`config.mk`:
```
export PLATFORM = asap7
export DESIGN_NAME = frame_range_estimator
export DESIGN_NICKNAME = d
export VERILOG_FILES = /design/src/rtl/frame_range_estimator.sv
export SDC_FILE = /design/constraint.sdc
export NUM_CORES = 1
export LEC_CHECK = 0
export BUFFER_PORTS_ARGS = -buffer_cell BUFx2_ASAP7_75t_R
export CAP_MARGIN = 40
export CORE_MARGIN = 0.5
export CORE_UTILIZATION = 56
export CORNER = TC
export DETAILED_ROUTE_END_ITERATION = 16
export PLACE_DENSITY_LB_ADDON = 0.15
export SYNTH_ARGS = -nofsm -noshare
export SYNTH_HDL_FRONTEND = slang
export SYNTH_SLANG_ARGS = --single-unit
```
`constraint.sdc`:
```
# times in ps, capacitances in fF
create_clock -name clk -period 1280 [get_ports clk]
set_input_delay 192 -clock clk [delete_from_list [all_inputs] [get_ports clk]]
set_output_delay 192 -clock clk [all_outputs]
set_load 2 [all_outputs]
```
`src/rtl/frame_range_estimator.sv`:
```
// Per-frame luma min/max tracker feeding the contrast stretch stage; publishes lo/hi/Q8.8 gain.
// Optional temporal smoothing of the measured range: define FRAME_RANGE_SMOOTH_EN.
module frame_range_estimator #(
   parameter int MIN_SPAN = 16,
   parameter int DEF_MIN  = 50,
   parameter int DEF_MAX  = 200,
   parameter int FRAC_W   = 8
) (
   input  logic        clk,
   input  logic        rst_n,
   input  logic        pix_valid,
   input  logic        pix_sof,
   input  logic        pix_eof,
   input  logic [7:0]  pix_data,
   output logic [7:0]  stat_min,
   output logic [7:0]  stat_max,
   output logic [15:0] stat_scale,
   output logic        stat_update,
   output logic        busy,
   output logic        frame_err
);
   localparam logic [15:0] NUM       = 16'(255 << FRAC_W);
   localparam logic [15:0] DEF_SCALE = 16'((255 << FRAC_W) / (DEF_MAX - DEF_MIN));

   typedef enum logic {A_IDLE, A_ACCUM} a_state_t;
   typedef enum logic [1:0] {D_IDLE, D_SPAN, D_DIV, D_PUB} d_state_t;

   a_state_t   a_st, a_nx;
   d_state_t   d_st, d_nx;
   logic [7:0] run_min, run_max, beat_min, beat_max, raw_lo, raw_hi;
   logic       frame_done, proto_err, acc_upd;

   // beat_min/max are the running extremes including the current pixel
   always_comb begin
      a_nx       = a_st;
      frame_done = 1'b0;
      proto_err  = 1'b0;
      acc_upd    = 1'b0;
      beat_min   = (pix_data < run_min) ? pix_data : run_min;
      beat_max   = (pix_data > run_max) ? pix_data : run_max;
      case (a_st)
         A_IDLE:
            if (pix_valid && pix_sof) begin
               acc_upd  = 1'b1;
               beat_min = pix_data;
               beat_max = pix_data;
               if (pix_eof) frame_done = 1'b1;
               else         a_nx = A_ACCUM;
            end
         A_ACCUM:
            if (pix_valid) begin
               acc_upd = 1'b1;
               if (pix_sof) begin
                  proto_err = 1'b1;
                  beat_min  = pix_data;
                  beat_max  = pix_data;
               end
               if (pix_eof) begin
                  frame_done = 1'b1;
                  a_nx       = A_IDLE;
               end
            end
         default: a_nx = A_IDLE;
      endcase
   end

   always_ff @(posedge clk or negedge rst_n) begin
      if (!rst_n) begin
         a_st      <= A_IDLE;
         run_min   <= '0;
         run_max   <= '0;
         raw_lo    <= '0;
         raw_hi    <= '0;
         frame_err <= 1'b0;
      end else begin
         a_st      <= a_nx;
         frame_err <= proto_err | (frame_done && d_st != D_IDLE);
         if (acc_upd) begin
            run_min <= beat_min;
            run_max <= beat_max;
         end
         if (frame_done && d_st == D_IDLE) begin
            raw_lo <= beat_min;
            raw_hi <= beat_max;
         end
      end
   end

   // Range source: raw measurement, or a 3:1 blend with the published range
   logic [7:0] src_lo, src_hi, new_lo, new_hi;
   logic [8:0] diff, lo_plus;
`ifdef FRAME_RANGE_SMOOTH_EN
   assign src_lo = 8'((10'(stat_min) * 10'd3 + 10'(raw_lo)) >> 2);
   assign src_hi = 8'((10'(stat_max) * 10'd3 + 10'(raw_hi)) >> 2);
`else
   assign src_lo = raw_lo;
   assign src_hi = raw_hi;
`endif
   assign diff    = {1'b0, src_hi} - {1'b0, src_lo};
   assign lo_plus = {1'b0, src_lo} + 9'(MIN_SPAN);

   always_comb begin
      new_lo = src_lo;
      new_hi = src_hi;
      if (diff < 9'(MIN_SPAN)) begin
         if (lo_plus <= 9'd255) begin
            new_hi = lo_plus[7:0];
         end else begin
            new_hi = 8'd255;
            new_lo = 8'(255 - MIN_SPAN);
         end
      end
   end

   logic [7:0]  lo, hi, span, rem;
   logic [15:0] num_sr, quo;
   logic [3:0]  cnt;
   logic [8:0]  trial;
   logic        ge;

   assign span  = hi - lo;
   assign trial = {rem, num_sr[15]};
   assign ge    = trial >= {1'b0, span};
   assign busy  = (d_st != D_IDLE);

   always_comb begin
      d_nx = d_st;
      case (d_st)
         D_IDLE:  if (frame_done) d_nx = D_SPAN;
         D_SPAN:  d_nx = D_DIV;
         D_DIV:   if (cnt == 4'd15) d_nx = D_PUB;
         D_PUB:   d_nx = D_IDLE;
         default: d_nx = D_IDLE;
      endcase
   end

   // Outputs load on the same edge that raises stat_update
   always_ff @(posedge clk or negedge rst_n) begin
      if (!rst_n) begin
         d_st        <= D_IDLE;
         lo          <= '0;
         hi          <= '0;
         rem         <= '0;
         num_sr      <= '0;
         quo         <= '0;
         cnt         <= '0;
         stat_min    <= 8'(DEF_MIN);
         stat_max    <= 8'(DEF_MAX);
         stat_scale  <= DEF_SCALE;
         stat_update <= 1'b0;
      end else begin
         d_st        <= d_nx;
         stat_update <= 1'b0;
         case (d_st)
            D_SPAN: begin
               lo     <= new_lo;
               hi     <= new_hi;
               num_sr <= NUM;
               rem    <= '0;
               quo    <= '0;
               cnt    <= '0;
            end
            D_DIV: begin
               rem    <= ge ? 8'(trial - {1'b0, span}) : trial[7:0];
               quo    <= {quo[14:0], ge};
               num_sr <= {num_sr[14:0], 1'b0};
               cnt    <= cnt + 4'd1;
               if (cnt == 4'd15) begin
                  stat_min    <= lo;
                  stat_max    <= hi;
                  stat_scale  <= {quo[14:0], ge};
                  stat_update <= 1'b1;
               end
            end
            default: ;
         endcase
      end
   end
endmodule

```
; Word level (Yosys, flattened, before mapping)
; Index checks and enable logic that the tools add are counted.
[op_classes]
reduce_logical = 8
add_sub_neg = 5
order_cmp = 5
eq_ne = 6
n_bitwise = 2
n_mux = 38
[op_table]
columns = op, count
row1 = 8-bit 2-to-1 mux, 13
row2 = 8-bit case mux with 2 select lines, 3
row3 = 16-bit case mux with 2 select lines, 1
row4 = 15-bit case mux with 2 select lines, 1
row5 = 8-bit subtractor, 2
row6 = 1-bit 2-to-1 mux, 13
row7 = "8-bit by 5-bit adder with 9-bit output, second input constant", 1
row8 = 9-bit by 8-bit greater-or-equal comparator with 1-bit output, 1
row9 = "9-bit by 8-bit <= comparator with 1-bit output, second input constant", 1
row10 = "9-bit by 5-bit less-than comparator with 1-bit output, second input constant", 1
row11 = 8-bit by 8-bit subtractor with 9-bit output, 1
row12 = 8-bit > comparator, 1
row13 = 8-bit less-than comparator, 1
row14 = 2-bit case mux with 4 select lines, 1
row15 = 4-bit case mux with 2 select lines, 1
row16 = 1-bit case mux with 2 select lines, 3
row17 = "4-bit by 1-bit adder with 4-bit output, second input constant", 1
row18 = "2-bit equality test, second input constant", 2
row19 = "4-bit equality test, second input constant", 1
row20 = 2-bit 2-to-1 mux, 2
row21 = "2-bit != test, second input constant", 2
row22 = 2-bit AND reduction, 2
row23 = 2-bit nonzero test, 2
row24 = 1-bit logical AND, 3
row25 = other kinds (4), 4
[totals]
reg_bits = 128
in_bits = 13
wordCells = 81
output_inout_bits = 35

; Longest topological paths before layout
; Gate-level depths: netlist of the first run.
[logic_depth]
word_depth = 5
depth_mapped = 16
mapped_depth_nobuf = 16

; Worst setup path before layout of the first run
; OpenSTA, ideal clock, no wires.
[synth_timing]
path_type = input to register
startpoint = input pix_data[2]
endpoint = register raw_hi[6]
setup_time_ps = 25.8
cell_stages = 13
slack_ps = 733.1
arrival_ps = 521.1
n_path_buf = 3
path_cell_list = BUFx3 -> OA211x2 -> AO221x1 -> OA22x2 -> MAJx2 -> MAJx2 -> MAJx2 -> MAJx2 -> OR2x2 -> BUFx6f -> BUFx12f -> OA211x2 -> AOI21x1
[synth_via]
elab_chain_len = 5
word_cells_on_any_way = 6
cone_classes = order compare (1) / mux (5)
[synth_lines]
columns = element, line_no
row1 = start: declaration, 14  ; input logic [7:0] pix_data,
row2 = 8-bit > comparator *, 40  ; beat_max = (pix_data > run_max) ? pix_data : run_max;
row3 = 8-bit 2-to-1 mux *, 40
row4 = 8-bit 2-to-1 mux, 53  ; if (pix_sof) begin
row5 = 8-bit 2-to-1 mux, 51  ; if (pix_valid) begin
row6 = 8-bit case mux with 2 select lines *, 41  ; case (a_st)
row7 = end signal: assignment, 84  ; raw_hi <= beat_max;
row8 = end: declaration, 30  ; logic [7:0] run_min, run_max, beat_min, beat_max, raw_lo, raw_hi;
; Every way passes the cells marked *; elsewhere a longest branch is shown, timed or not.
; A chain may end at the register's enable or synchronous reset.

; Worst setup path in the final report of the first run
[layout_timing]
startpoint = register d_st[1]
endpoint = register stat_max[0]
[layout_via]
elab_chain_len = 2
[layout_lines]
columns = element, line_no
row1 = start: declaration, 29  ; d_state_t d_st, d_nx;
row2 = start signal: assignment, 152  ; d_st <= d_nx;
row3 = 2-bit equality test, 154  ; case (d_st)
row4 = 2-bit AND reduction (no line), -
row5 = end signal: assignment, 148  ; stat_max <= 8'(DEF_MAX);
row6 = end signal: assignment, 170  ; stat_max <= hi;
row7 = end: declaration, 16  ; output logic [7:0] stat_max,
; No other way between the ends.

==> impl_metrics.json, run 1 <==
{
  "crit_slowest_cell": "OR4x1",
  "slowest_delay_ps": 106,
  "setup-violations-final": 0,
  "drt_pass1_iterations": 4,
  "io_pins": 48,
  "pwr-share-comb_pct": 54.3,
  "final_util_pct": 65.07,
  "critical-path-top-delay-family": "simple AND/OR/NAND/NOR gates",
  "grt_overflow": 0,
  "synth_warnings": 1,
  "die_area_um2": 207.4,
  "hold_viol": 0,
  "sw_frac_of_total_pct": 40.17,
  "startpoint_type": "register",
  "switchingPower_mw": 0.2899,
  "cp-end-kind": "register",
  "viasPerCell": 7.222,
  "grt_max_degree": 47,
  "rsz0062_at_grt": "no",
  "crit_buf_inv": 4,
  "diodes": 0,
  "num_vias": 6846,
  "synthCells": 686,
  "ys.flop_type": "DFFASRHQNx1",
  "cts_root_buf": "BUFx4",
  "cts_setup_buffers": 0,
  "grt_usage_pct": 11.27,
  "fillerInstances": 921,
  "cp_max_fo": 39,
  "cts_made_buffers": 17,
  "seq_area_frac_synth_pct": 45.23,
  "syn2layout_area_growth_pct": 14.16,
  "p_per_area_nw_per_um2": 6286,
  "setup_tns_ps": 0,
  "period_needed_ps": 612.7,
  "slew_headroom_pct": 27.08,
  "cts_tree": "built",
  "grt_pass1_wl_mm": 3.034,
  "critical_path_required_ps": 1343,
  "synth_seq_cells": 120,
  "die_h_um": 14.40,
  "cts_max_path_buffers": 2,
  "syn_area_um2": 100.6,
  "dieWidth_um": 14.40,
  "worstMarginPinSlew_ps": 233.4,
  "place.gp.congestion": 0.5826,
  "rows": 49,
  "seq_power_share_pct": 29.1,
  "clock-sinks": 120,
  "drive_gt1_share_pct": 30.59,
  "clock.fmax_ghz": 1.632,
  "path_class": "reg2reg",
  "clock_latency_ps": 84,
  "hold_path.class": "reg2reg",
  "cts_hold_buf": 0,
  "wl_per_cell_um": 1.949,
  "maxCapViolations": 0,
  "clock_power_share_pct": 16.6,
  "grt_pass1_vias": 6174,
  "drt_wl_total_mm": 1.848,
  "power.internal_mw": 0.4318,
  "drc": 0,
  "hpwlAfterDp_mm": 1.358,
  "io_buffers": 47,
  "num-nets-final": 857,
  "clk_pin_slew_worst_paths_ps": 14,
  "ys_async_sr_fraction_pct": 100.0,
  "status": "finished, final reports clean",
  "initial_core_util_pct": 56.99,
  "yosysUniqueCellTypes": 39,
  "slew_viol_final": 0,
  "detail-route-antenna-nets": 0,
  "dr.first_iter.drc_count": 153,
  "fin_hold_ws_ps": 59.37,
  "post_cts_resized": 0,
  "coreArea_um2": 176.5,
  "peakVddDrop_mv": 2.358,
  "skew_ps": 5.329,
  "syn_avg_cell_area_um2": 0.1466,
  "finalCritPeriodShare_pct": 47.87,
  "cellLeakagePower_nw": 80.85,
  "clock_tree.htree_level_count": 4,
  "crit_chain": "BUFx3, INVx1, NAND2x1, OR4x1, OR2x2, INVx1, BUFx3, NAND2x1, OA21x2",
  "cp_data_arrival_time_ps": 676
}
-- final cells by class --
class / count / area, um2 / share of cell area, %
Inverter: 98 / 4.287 / 3.733
Sequential cell: 120 / 45.49 / 39.62
Tap cell: 98 / 2.858 / 2.489
Timing Repair Buffer: 53 / 4.549 / 3.962
Multi-Input combinational cell: 427 / 47.27 / 41.17
Tie cell: 120 / 5.249 / 4.571
Clock inverter: 9 / 0.7727 / 0.6730
Clock buffer: 23 / 4.345 / 3.784
-- layer usage --
metal | vias to the layer above | global-route usage, % | routed length (um)
M7 | - | 0 | 0
M5 | 0 | 3.512 | 54
M6 | 0 | 0 | 0
M4 | 64 | 2.751 | 148
M3 | 384 | 22.19 | 953
M2 | 3914 | 27.14 | 691
M1 | 2484 | - | -
-- state kept, by name, indices dropped and copies added (netlist names), 2 cells and up --
register,count
raw_hi,8
rem,8
raw_lo,8
hi,8
num_sr,8
cnt,4
quo,15
run_min,8
run_max,8
stat_min,8
stat_scale,16
lo,8
d_st,2
stat_max,8
-- layout by cell type, fill, tap and decap left out, types with 14 or more instances in the layout --
| cell type | instances |
|---|---|
| BUFx2 | 47 |
| AO21x1 | 32 |
| AOI21x1 | 32 |
| AND2x2 | 14 |
| INVx1 | 98 |
| XNOR2x2 | 18 |
| AND3x1 | 21 |
| BUFx10 | 17 |
| OA211x2 | 43 |
| OA21x2 | 54 |
| MAJx2 | 17 |
| OR3x1 | 34 |
| NAND2x1 | 72 |
| TIEHIx1 | 120 |
| DFFASRHQNx1 | 120 |
-- path summary, 6_finish.rpt --
kind,start,to,slack (ps),depth (start not counted)
min reg2reg,raw_hi[4],raw_hi[4],59,1
max in group asynchronous,rst_n,stat_scale[0],1010,3
max reg2reg,d_st[1],stat_max[0],667,9
min in group asynchronous,rst_n,stat_min[6],110,1
min,raw_hi[4],raw_hi[4],59,1
max,d_st[1],stat_max[0],667,9
-- power by group through the flow --
| stage | Clock [mW] | Sequential, mW | Combinational (mW) |
|---|---|---|---|
| after global routing | 0.125 | 0.213 | 0.409 |
| after detailed placement | 0 | 0.212 | 0.388 |
| final | 0.120 | 0.210 | 0.392 |
| after floorplan | 0 | 0.198 | 0.363 |
| after global placement | 0 | 0.211 | 0.380 |
| after CTS | 0.121 | 0.210 | 0.390 |
-- cells in the mapped netlist (all sizes together) (2+ instances only) --
library cell  instances  area (um2)
XNOR2                23       3.762
NAND2                76       6.882
AND2                 14       1.225
XOR2                  5      0.8019
AO221                 6      0.8748
AO32                  3      0.3499
BUF                  40       3.485
DFFASRHQN           120       45.49
INV                  98       4.287
AO21                 32       2.799
AOI22                 5      0.7290
AOI21                32       3.732
OA31                  2      0.4374
OR3                  34       2.974
OR5                   3      0.3499
FA                    7       1.429
OAI22                 8       1.166
OA21                 54       5.511
AO22                  3      0.3937
OA211                43       5.016
AOI211                7       1.225
OAI21                 3      0.3499
NOR2                  2      0.1750
AND3                 21       1.837
OR4                   6      0.6124
OR2                  13       1.137
OA22                  3      0.4374
MAJ                  17       2.231
-- stage by stage --
step                      power, mW  setup WS (ps)  cells  area [um2]
after floorplan              0.5614          733.1    805       105.8
final                        0.7218          667.3    948       114.8
after detailed placement     0.6000          677.6    916       109.7
after global placement       0.5912          692.4    914       108.9
after global routing         0.7472          644.0    948       114.8
after CTS                    0.7210          671.8    948       114.8
-- cells by family (layout without fill, tap and decap cells) --
logic type	count (synthesis)	count (layout)	share of synthesized area, %
compound gates	203	203	23.33
simple gates	172	172	15.50
buf+inv	138	183	7.727
flops	120	120	45.23
xor+xnor	28	28	4.538
fa+ha+maj	24	24	3.639
other cells	1	120	0.04349
(Power assumes the default switching activity.)
==> run 2, diff against run 1 <==
Settings changed: ABC_AREA set to 1.
Clock period 1280 ps to 551 ps, I/O delays scaled along.
==> run 2 against run 1 <==
Against the previous run: register-to-register slack lost 620 ps; combinational power grew to 2.7 times the previous value; area after synthesis grew 4.5%; critical path type unchanged; critical endpoint is now rem[7]; largest cell class unchanged; largest power group unchanged.
==> impl_metrics.json, run 2 <==
{
  "crit_chain": "INVx2, NAND2x2, FAx1, FAx1, INVx1, FAx1, INVx1, NAND3x1, OAI21x1, NAND2x1, OAI21x1, AOI21x1, NOR2x1, OAI21x1",
  "wl_m3_um": 973,
  "clock-sinks": 120,
  "synthTopCellsByCount": "155 x INVx1, 120 x DFFASRHQNx1, 105 x NOR2x1",
  "synthTopCellsByArea": "DFFASRHQNx1 43%, NOR2x1 8.7%, OAI21x1 6.7%",
  "grt_overflow": 0,
  "num-nets-final": 953,
  "design_area_um2": 120.9,
  "grt_usage_pct": 10.82,
  "cts_hold_buf": 0,
  "diodes": 0,
  "rsz0062_at_grt": "no",
  "post_cts_resized": 0,
  "dieWidth_um": 14.70,
  "cts_root_buf": "BUFx4",
  "synth-simple-area-share_pct": 18.14,
  "coreArea_um2": 183.7,
  "slew_headroom_pct": 27.08,
  "cts_tree": "built",
  "period_needed_ps": 503.5,
  "yosysTopAreaCell": "DFFASRHQNx1",
  "clock_latency_ps": 84,
  "finalCritPeriodShare_pct": 91.38,
  "synth_warnings": 1,
  "wl_m4_um": 115,
  "clock.fmax_ghz": 1.986,
  "yosys.cell_count.top_type": "INVx1",
  "skew_ps": 5.317,
  "cp-end-kind": "register",
  "worstMarginPinSlew_ps": 233.3,
  "top_register": "stat_scale",
  "io_pins": 48,
  "syn2layout_area_growth_pct": 15.06,
  "slowest_delay_ps": 88,
  "startpoint_type": "register",
  "hpwlAfterDp_mm": 1.346,
  "synth_compound_area_share_pct": 24.39,
  "hold_viol": 0,
  "maxCapViolations": 0,
  "cp_data_arrival_time_ps": 567,
  "stdcell_count": 1045,
  "syn_area_um2": 105.0,
  "wl_m2_um": 658,
  "status": "finished, final reports clean",
  "setup-violations-final": 0,
  "dpl-instance-area_um2": 115.1,
  "final_util_pct": 65.79,
  "grt_pass1_vias": 6490,
  "io_buffers": 47,
  "ys.flop_type": "DFFASRHQNx1",
  "dp_cells": 1012,
  "grt_pass1_wl_mm": 2.996,
  "cts_made_buffers": 17,
  "yosysUniqueCellTypes": 35,
  "die_h_um": 14.70,
  "setup_tns_ps": 0,
  "synth_top_area_share_pct": 43.30,
  "synth_seq_cells": 120,
  "detail-route-antenna-nets": 0,
  "die_area_um2": 216.0,
  "drive_gt1_share_pct": 16.83,
  "largest_reg_flops": 16,
  "ys_async_sr_fraction_pct": 100.0,
  "clk_pin_slew_worst_paths_ps": 14,
  "yosys.area_share.xor_xnor_pct": 3.248,
  "fillerInstances": 974,
  "seq_area_frac_synth_pct": 43.30,
  "place.gp.congestion": 0.5651,
  "p_per_area_nw_per_um2": 14840,
  "seqCellArea_um2": 45.49,
  "drc": 0,
  "layout_commonest_cell": "INVx1",
  "initial_core_util_pct": 57.18,
  "reg_top3": "stat_scale: 16 flops, quo: 15 flops",
  "cellLeakagePower_nw": 78.69,
  "cts_max_path_buffers": 2,
  "rows": 50,
  "multi_input_area_um2": 49.64,
  "dr.first_iter.drc_count": 141,
  "grt_max_degree": 67,
  "drt_pass1_iterations": 3,
  "crit_slowest_cell": "FAx1",
  "syn_avg_cell_area_um2": 0.1373,
  "synthAdderAreaFrac_pct": 1.485,
  "clock_tree.htree_level_count": 4,
  "cts_setup_buffers": 0,
  "cp_max_fo": 6,
  "slew_viol_final": 0,
  "peakVddDrop_mv": 4.607,
  "synth_comb_area_leader": "compound AO/OA/AOI/OAI gates",
  "total_power_mw": 1.793,
  "num_vias": 6774,
  "critical_path_required_ps": 614,
  "path_class": "reg2reg",
  "wl_per_cell_um": 1.707,
  "final_cell_mix": "155 x INVx1, 120 x DFFASRHQNx1, 120 x TIEHIx1, 105 x NOR2x1, 60 x OAI21x1",
  "drt_wl_total_mm": 1.784,
  "synthCells": 765,
  "hold_path.class": "in2async",
  "viasPerCell": 6.482
}
-- run 2: stage by stage --
stage	setup slack (ps)	hold slack, ps
3_5_place_dp	45.57	57.69
5_1_grt	24.28	6.919
2_1_floorplan	41.84	55.22
3_3_place_gp	51.68	56.73
6_report	47.48	9.815
4_1_cts	46.90	11.80
-- run 2: layout make-up --
type | count | share of cell area [%]
clock buffers | 26 | 3.932
clock inverters | 5 | 0.3136
inverters | 166 | 6.140
multi-input cells | 449 | 41.07
flip-flops and latches | 120 | 37.64
well taps | 100 | 2.413
tie cells | 120 | 4.343
repair buffers | 59 | 4.150
-- run 2: critical path, delay by kind of cell, from the launching register on --
kind                       cells  cell delay, ps
DFF                            1              76
and+or+nand+nor                4              84
buffers and inverters          3              66
adders and majority gates      3             168
AOI/OAI and AO/OA              4              87
-- run 2: where the power goes --
part	total, mW	switching, mW	internal, mW
Clock	0.281	0.103	0.177
Sequential	0.455	0.0868	0.368
Combinational	1.06	0.629	0.428
-- run 2: logic make-up after synthesis --
group / after synthesis
AOI/OAI and AO/OA: 225
buffers and inverters: 195
and+or+nand+nor: 195
DFF: 120
xor gates and xnor gates: 21
adders and majority gates: 8
other: 1
-- run 2: path summary, 6_finish.rpt --
kind | startpoint | to | slack [ps] | cells past startpoint
setup / recovery | lo[0] | rem[7] | 47 | 14
min in group clk | pix_eof | a_st | 14 | 2
hold / removal | rst_n | stat_scale[3] | 10 | 2
hold reg to reg | raw_lo[0] | lo[0] | 54 | 1
max in group asynchronous | rst_n | hi[7] | 443 | 3
setup reg to reg | lo[0] | rem[7] | 47 | 14
-- run 2: metal layers --
| layer | track usage, % | up-vias | part of all wire [%] |
|---|---|---|---|
| M2 | 24.53 | 3808 | 37 |
| M4 | 2.589 | 44 | 6.4 |
| M7 | 0 | - | 0 |
| M5 | 2.537 | 0 | 2.0 |
| M6 | 0 | 0 | 0 |
| M1 | - | 2625 | - |
| M3 | 23.17 | 297 | 55 |
==> run 3, diff against run 2 <==
Settings changed: BUFFER_PORTS_ARGS -buffer_cell BUFx2_ASAP7_75t_R to -buffer_cell BUFx4_ASAP7_75t_R.
==> run 3 against run 2 <==
Against the previous run: clock power hardly changed; setup slack better by 0.53 ps; register-to-register slack hardly changed; cell count is 0.29% lower; global-route usage is 0.14 points lower; flip-flop and latch count stayed put; sequential share of layout area is 0.25 points lower; maximum frequency is 0.11% higher; critical path depth stayed put; utilization is 0.44 points higher; largest power group unchanged.
==> impl_metrics.json, run 3 (synthesized netlist as in run 2, its figures left out) <==
{
  "reg_top3": "stat_scale: 16 flops, quo: 15 flops",
  "cp-end-kind": "register",
  "num-nets-final": 951,
  "slowest_delay_ps": 87,
  "period_needed_ps": 503.0,
  "design_area_um2": 121.7,
  "cts_made_buffers": 17,
  "clock.fmax_ghz": 1.988,
  "detail-route-antenna-nets": 0,
  "cts_setup_buffers": 0,
  "drive_gt1_share_pct": 16.56,
  "setup-violations-final": 0,
  "die_h_um": 14.70,
  "status": "finished, final reports clean",
  "post_cts_resized": 0,
  "multi_input_area_um2": 49.64,
  "diodes": 0,
  "dpl-instance-area_um2": 116.5,
  "path_class": "reg2reg",
  "viasPerCell": 6.429,
  "hold_path.class": "in2reg",
  "layout_commonest_cell": "INVx1",
  "clock-sinks": 120,
  "cellLeakagePower_nw": 81.71,
  "clk_pin_slew_worst_paths_ps": 15,
  "cp_max_fo": 6,
  "finalCritPeriodShare_pct": 91.29,
  "cts_tree": "built",
  "top_register": "stat_scale",
  "clock_tree.htree_level_count": 4,
  "num_vias": 6699,
  "crit_chain": "INVx2, NAND2x2, FAx1, FAx1, INVx1, FAx1, INVx1, NAND3x1, OAI21x1, NAND2x1, OAI21x1, AOI21x1, NOR2x1, OAI21x1",
  "io_pins": 48,
  "die_area_um2": 216.0,
  "final_cell_mix": "155 x INVx1, 120 x DFFASRHQNx1, 120 x TIEHIx1, 105 x NOR2x1, 60 x OAI21x1",
  "cts_hold_buf": 0,
  "grt_pass1_wl_mm": 2.973,
  "place.gp.congestion": 0.5803,
  "rows": 50,
  "maxCapViolations": 0,
  "total_power_mw": 1.802,
  "coreArea_um2": 183.7,
  "cts_root_buf": "BUFx4",
  "fillerInstances": 999,
  "syn2layout_area_growth_pct": 15.82,
  "grt_usage_pct": 10.68,
  "crit_slowest_cell": "FAx1",
  "peakVddDrop_mv": 5.198,
  "io_buffers": 47,
  "grt_overflow": 0,
  "largest_reg_flops": 16,
  "critical_path_required_ps": 612,
  "dr.first_iter.drc_count": 145,
  "initial_core_util_pct": 57.18,
  "clock_latency_ps": 82,
  "wl_per_cell_um": 1.702,
  "drc": 0,
  "startpoint_type": "register",
  "cts_max_path_buffers": 2,
  "hold_viol": 0,
  "setup_tns_ps": 0,
  "skew_ps": 5.498,
  "seqCellArea_um2": 45.49,
  "dieWidth_um": 14.70,
  "rsz0062_at_grt": "no",
  "grt_pass1_vias": 6510,
  "p_per_area_nw_per_um2": 14810,
  "slew_headroom_pct": 31.76,
  "grt_max_degree": 71,
  "slew_viol_final": 0,
  "worstMarginPinSlew_ps": 218.4,
  "rrSetupSlack_ps": 48,
  "cp_data_arrival_time_ps": 564,
  "hpwlAfterDp_mm": 1.350,
  "drt_wl_total_mm": 1.773,
  "drt_pass1_iterations": 4,
  "fin_hold_ws_ps": 18.39
}
[run 3: cell count changes in the layout (fill, tap and decap cells not counted)]
cell | before | now
BUFx8 | 2 | 3
BUFx6f | 1 | 2
BUFx4 | 1 | 48
BUFx16f | 2 | 0
BUFx3 | 10 | 8
BUFx2 | 49 | 1
[run 3: critical path, delay by kind of cell (launching register included)]
family	cells	cell delay [ps]
simple gates	4	85
flops	1	76
fa+ha+maj	3	166
compound gates	4	88
buf+inv	3	66
[run 3: cell type report]
class	count	share of cell area, %
flip-flops and latches	120	37.39
repair buffers	57	4.757
multi-input cells	449	40.80
tie cells	120	4.314
clock inverters	5	0.3116
clock buffers	25	3.931
well taps	100	2.397
inverters	166	6.099
[run 3: final timing paths]
| kind | endpoint | cells past startpoint | startpoint |
|---|---|---|---|
| min reg2reg | lo[0] | 1 | raw_lo[0] |
| max reg2reg | rem[7] | 14 | lo[0] |
| max | rem[7] | 14 | lo[0] |
| min in group asynchronous | stat_scale[3] | 1 | rst_n |
| max in group asynchronous | raw_lo[5] | 2 | rst_n |
| min | a_st | 2 | pix_eof |
[run 3: per-layer routing]
metal  wire length [um]  GRT usage (%)  part of all wire [%]
M7                    0              0                     0
M6                    0              0                     0
M5                   33          2.363                   1.9
M4                   97          2.291                   5.5
M3                  976          23.63                    55
M2                  666          23.63                    38
[run 3: through the flow]
stage	std cells	utilization, %	worst slack (ps)
after global placement	1012	63.42	52.75
after floorplan	884	-	41.84
after global routing	1042	66.23	26.81
after CTS	1042	66.23	47.89
final	1042	66.23	48.01
after detailed placement	1012	63.42	44.59
[run 3: power by group]
part	internal [mW]	total (mW)	switching (mW)
sequential	0.368	0.454	0.0861
combinational	0.438	1.07	0.627
clock	0.180	0.282	0.102
total	0.986	1.80	0.816
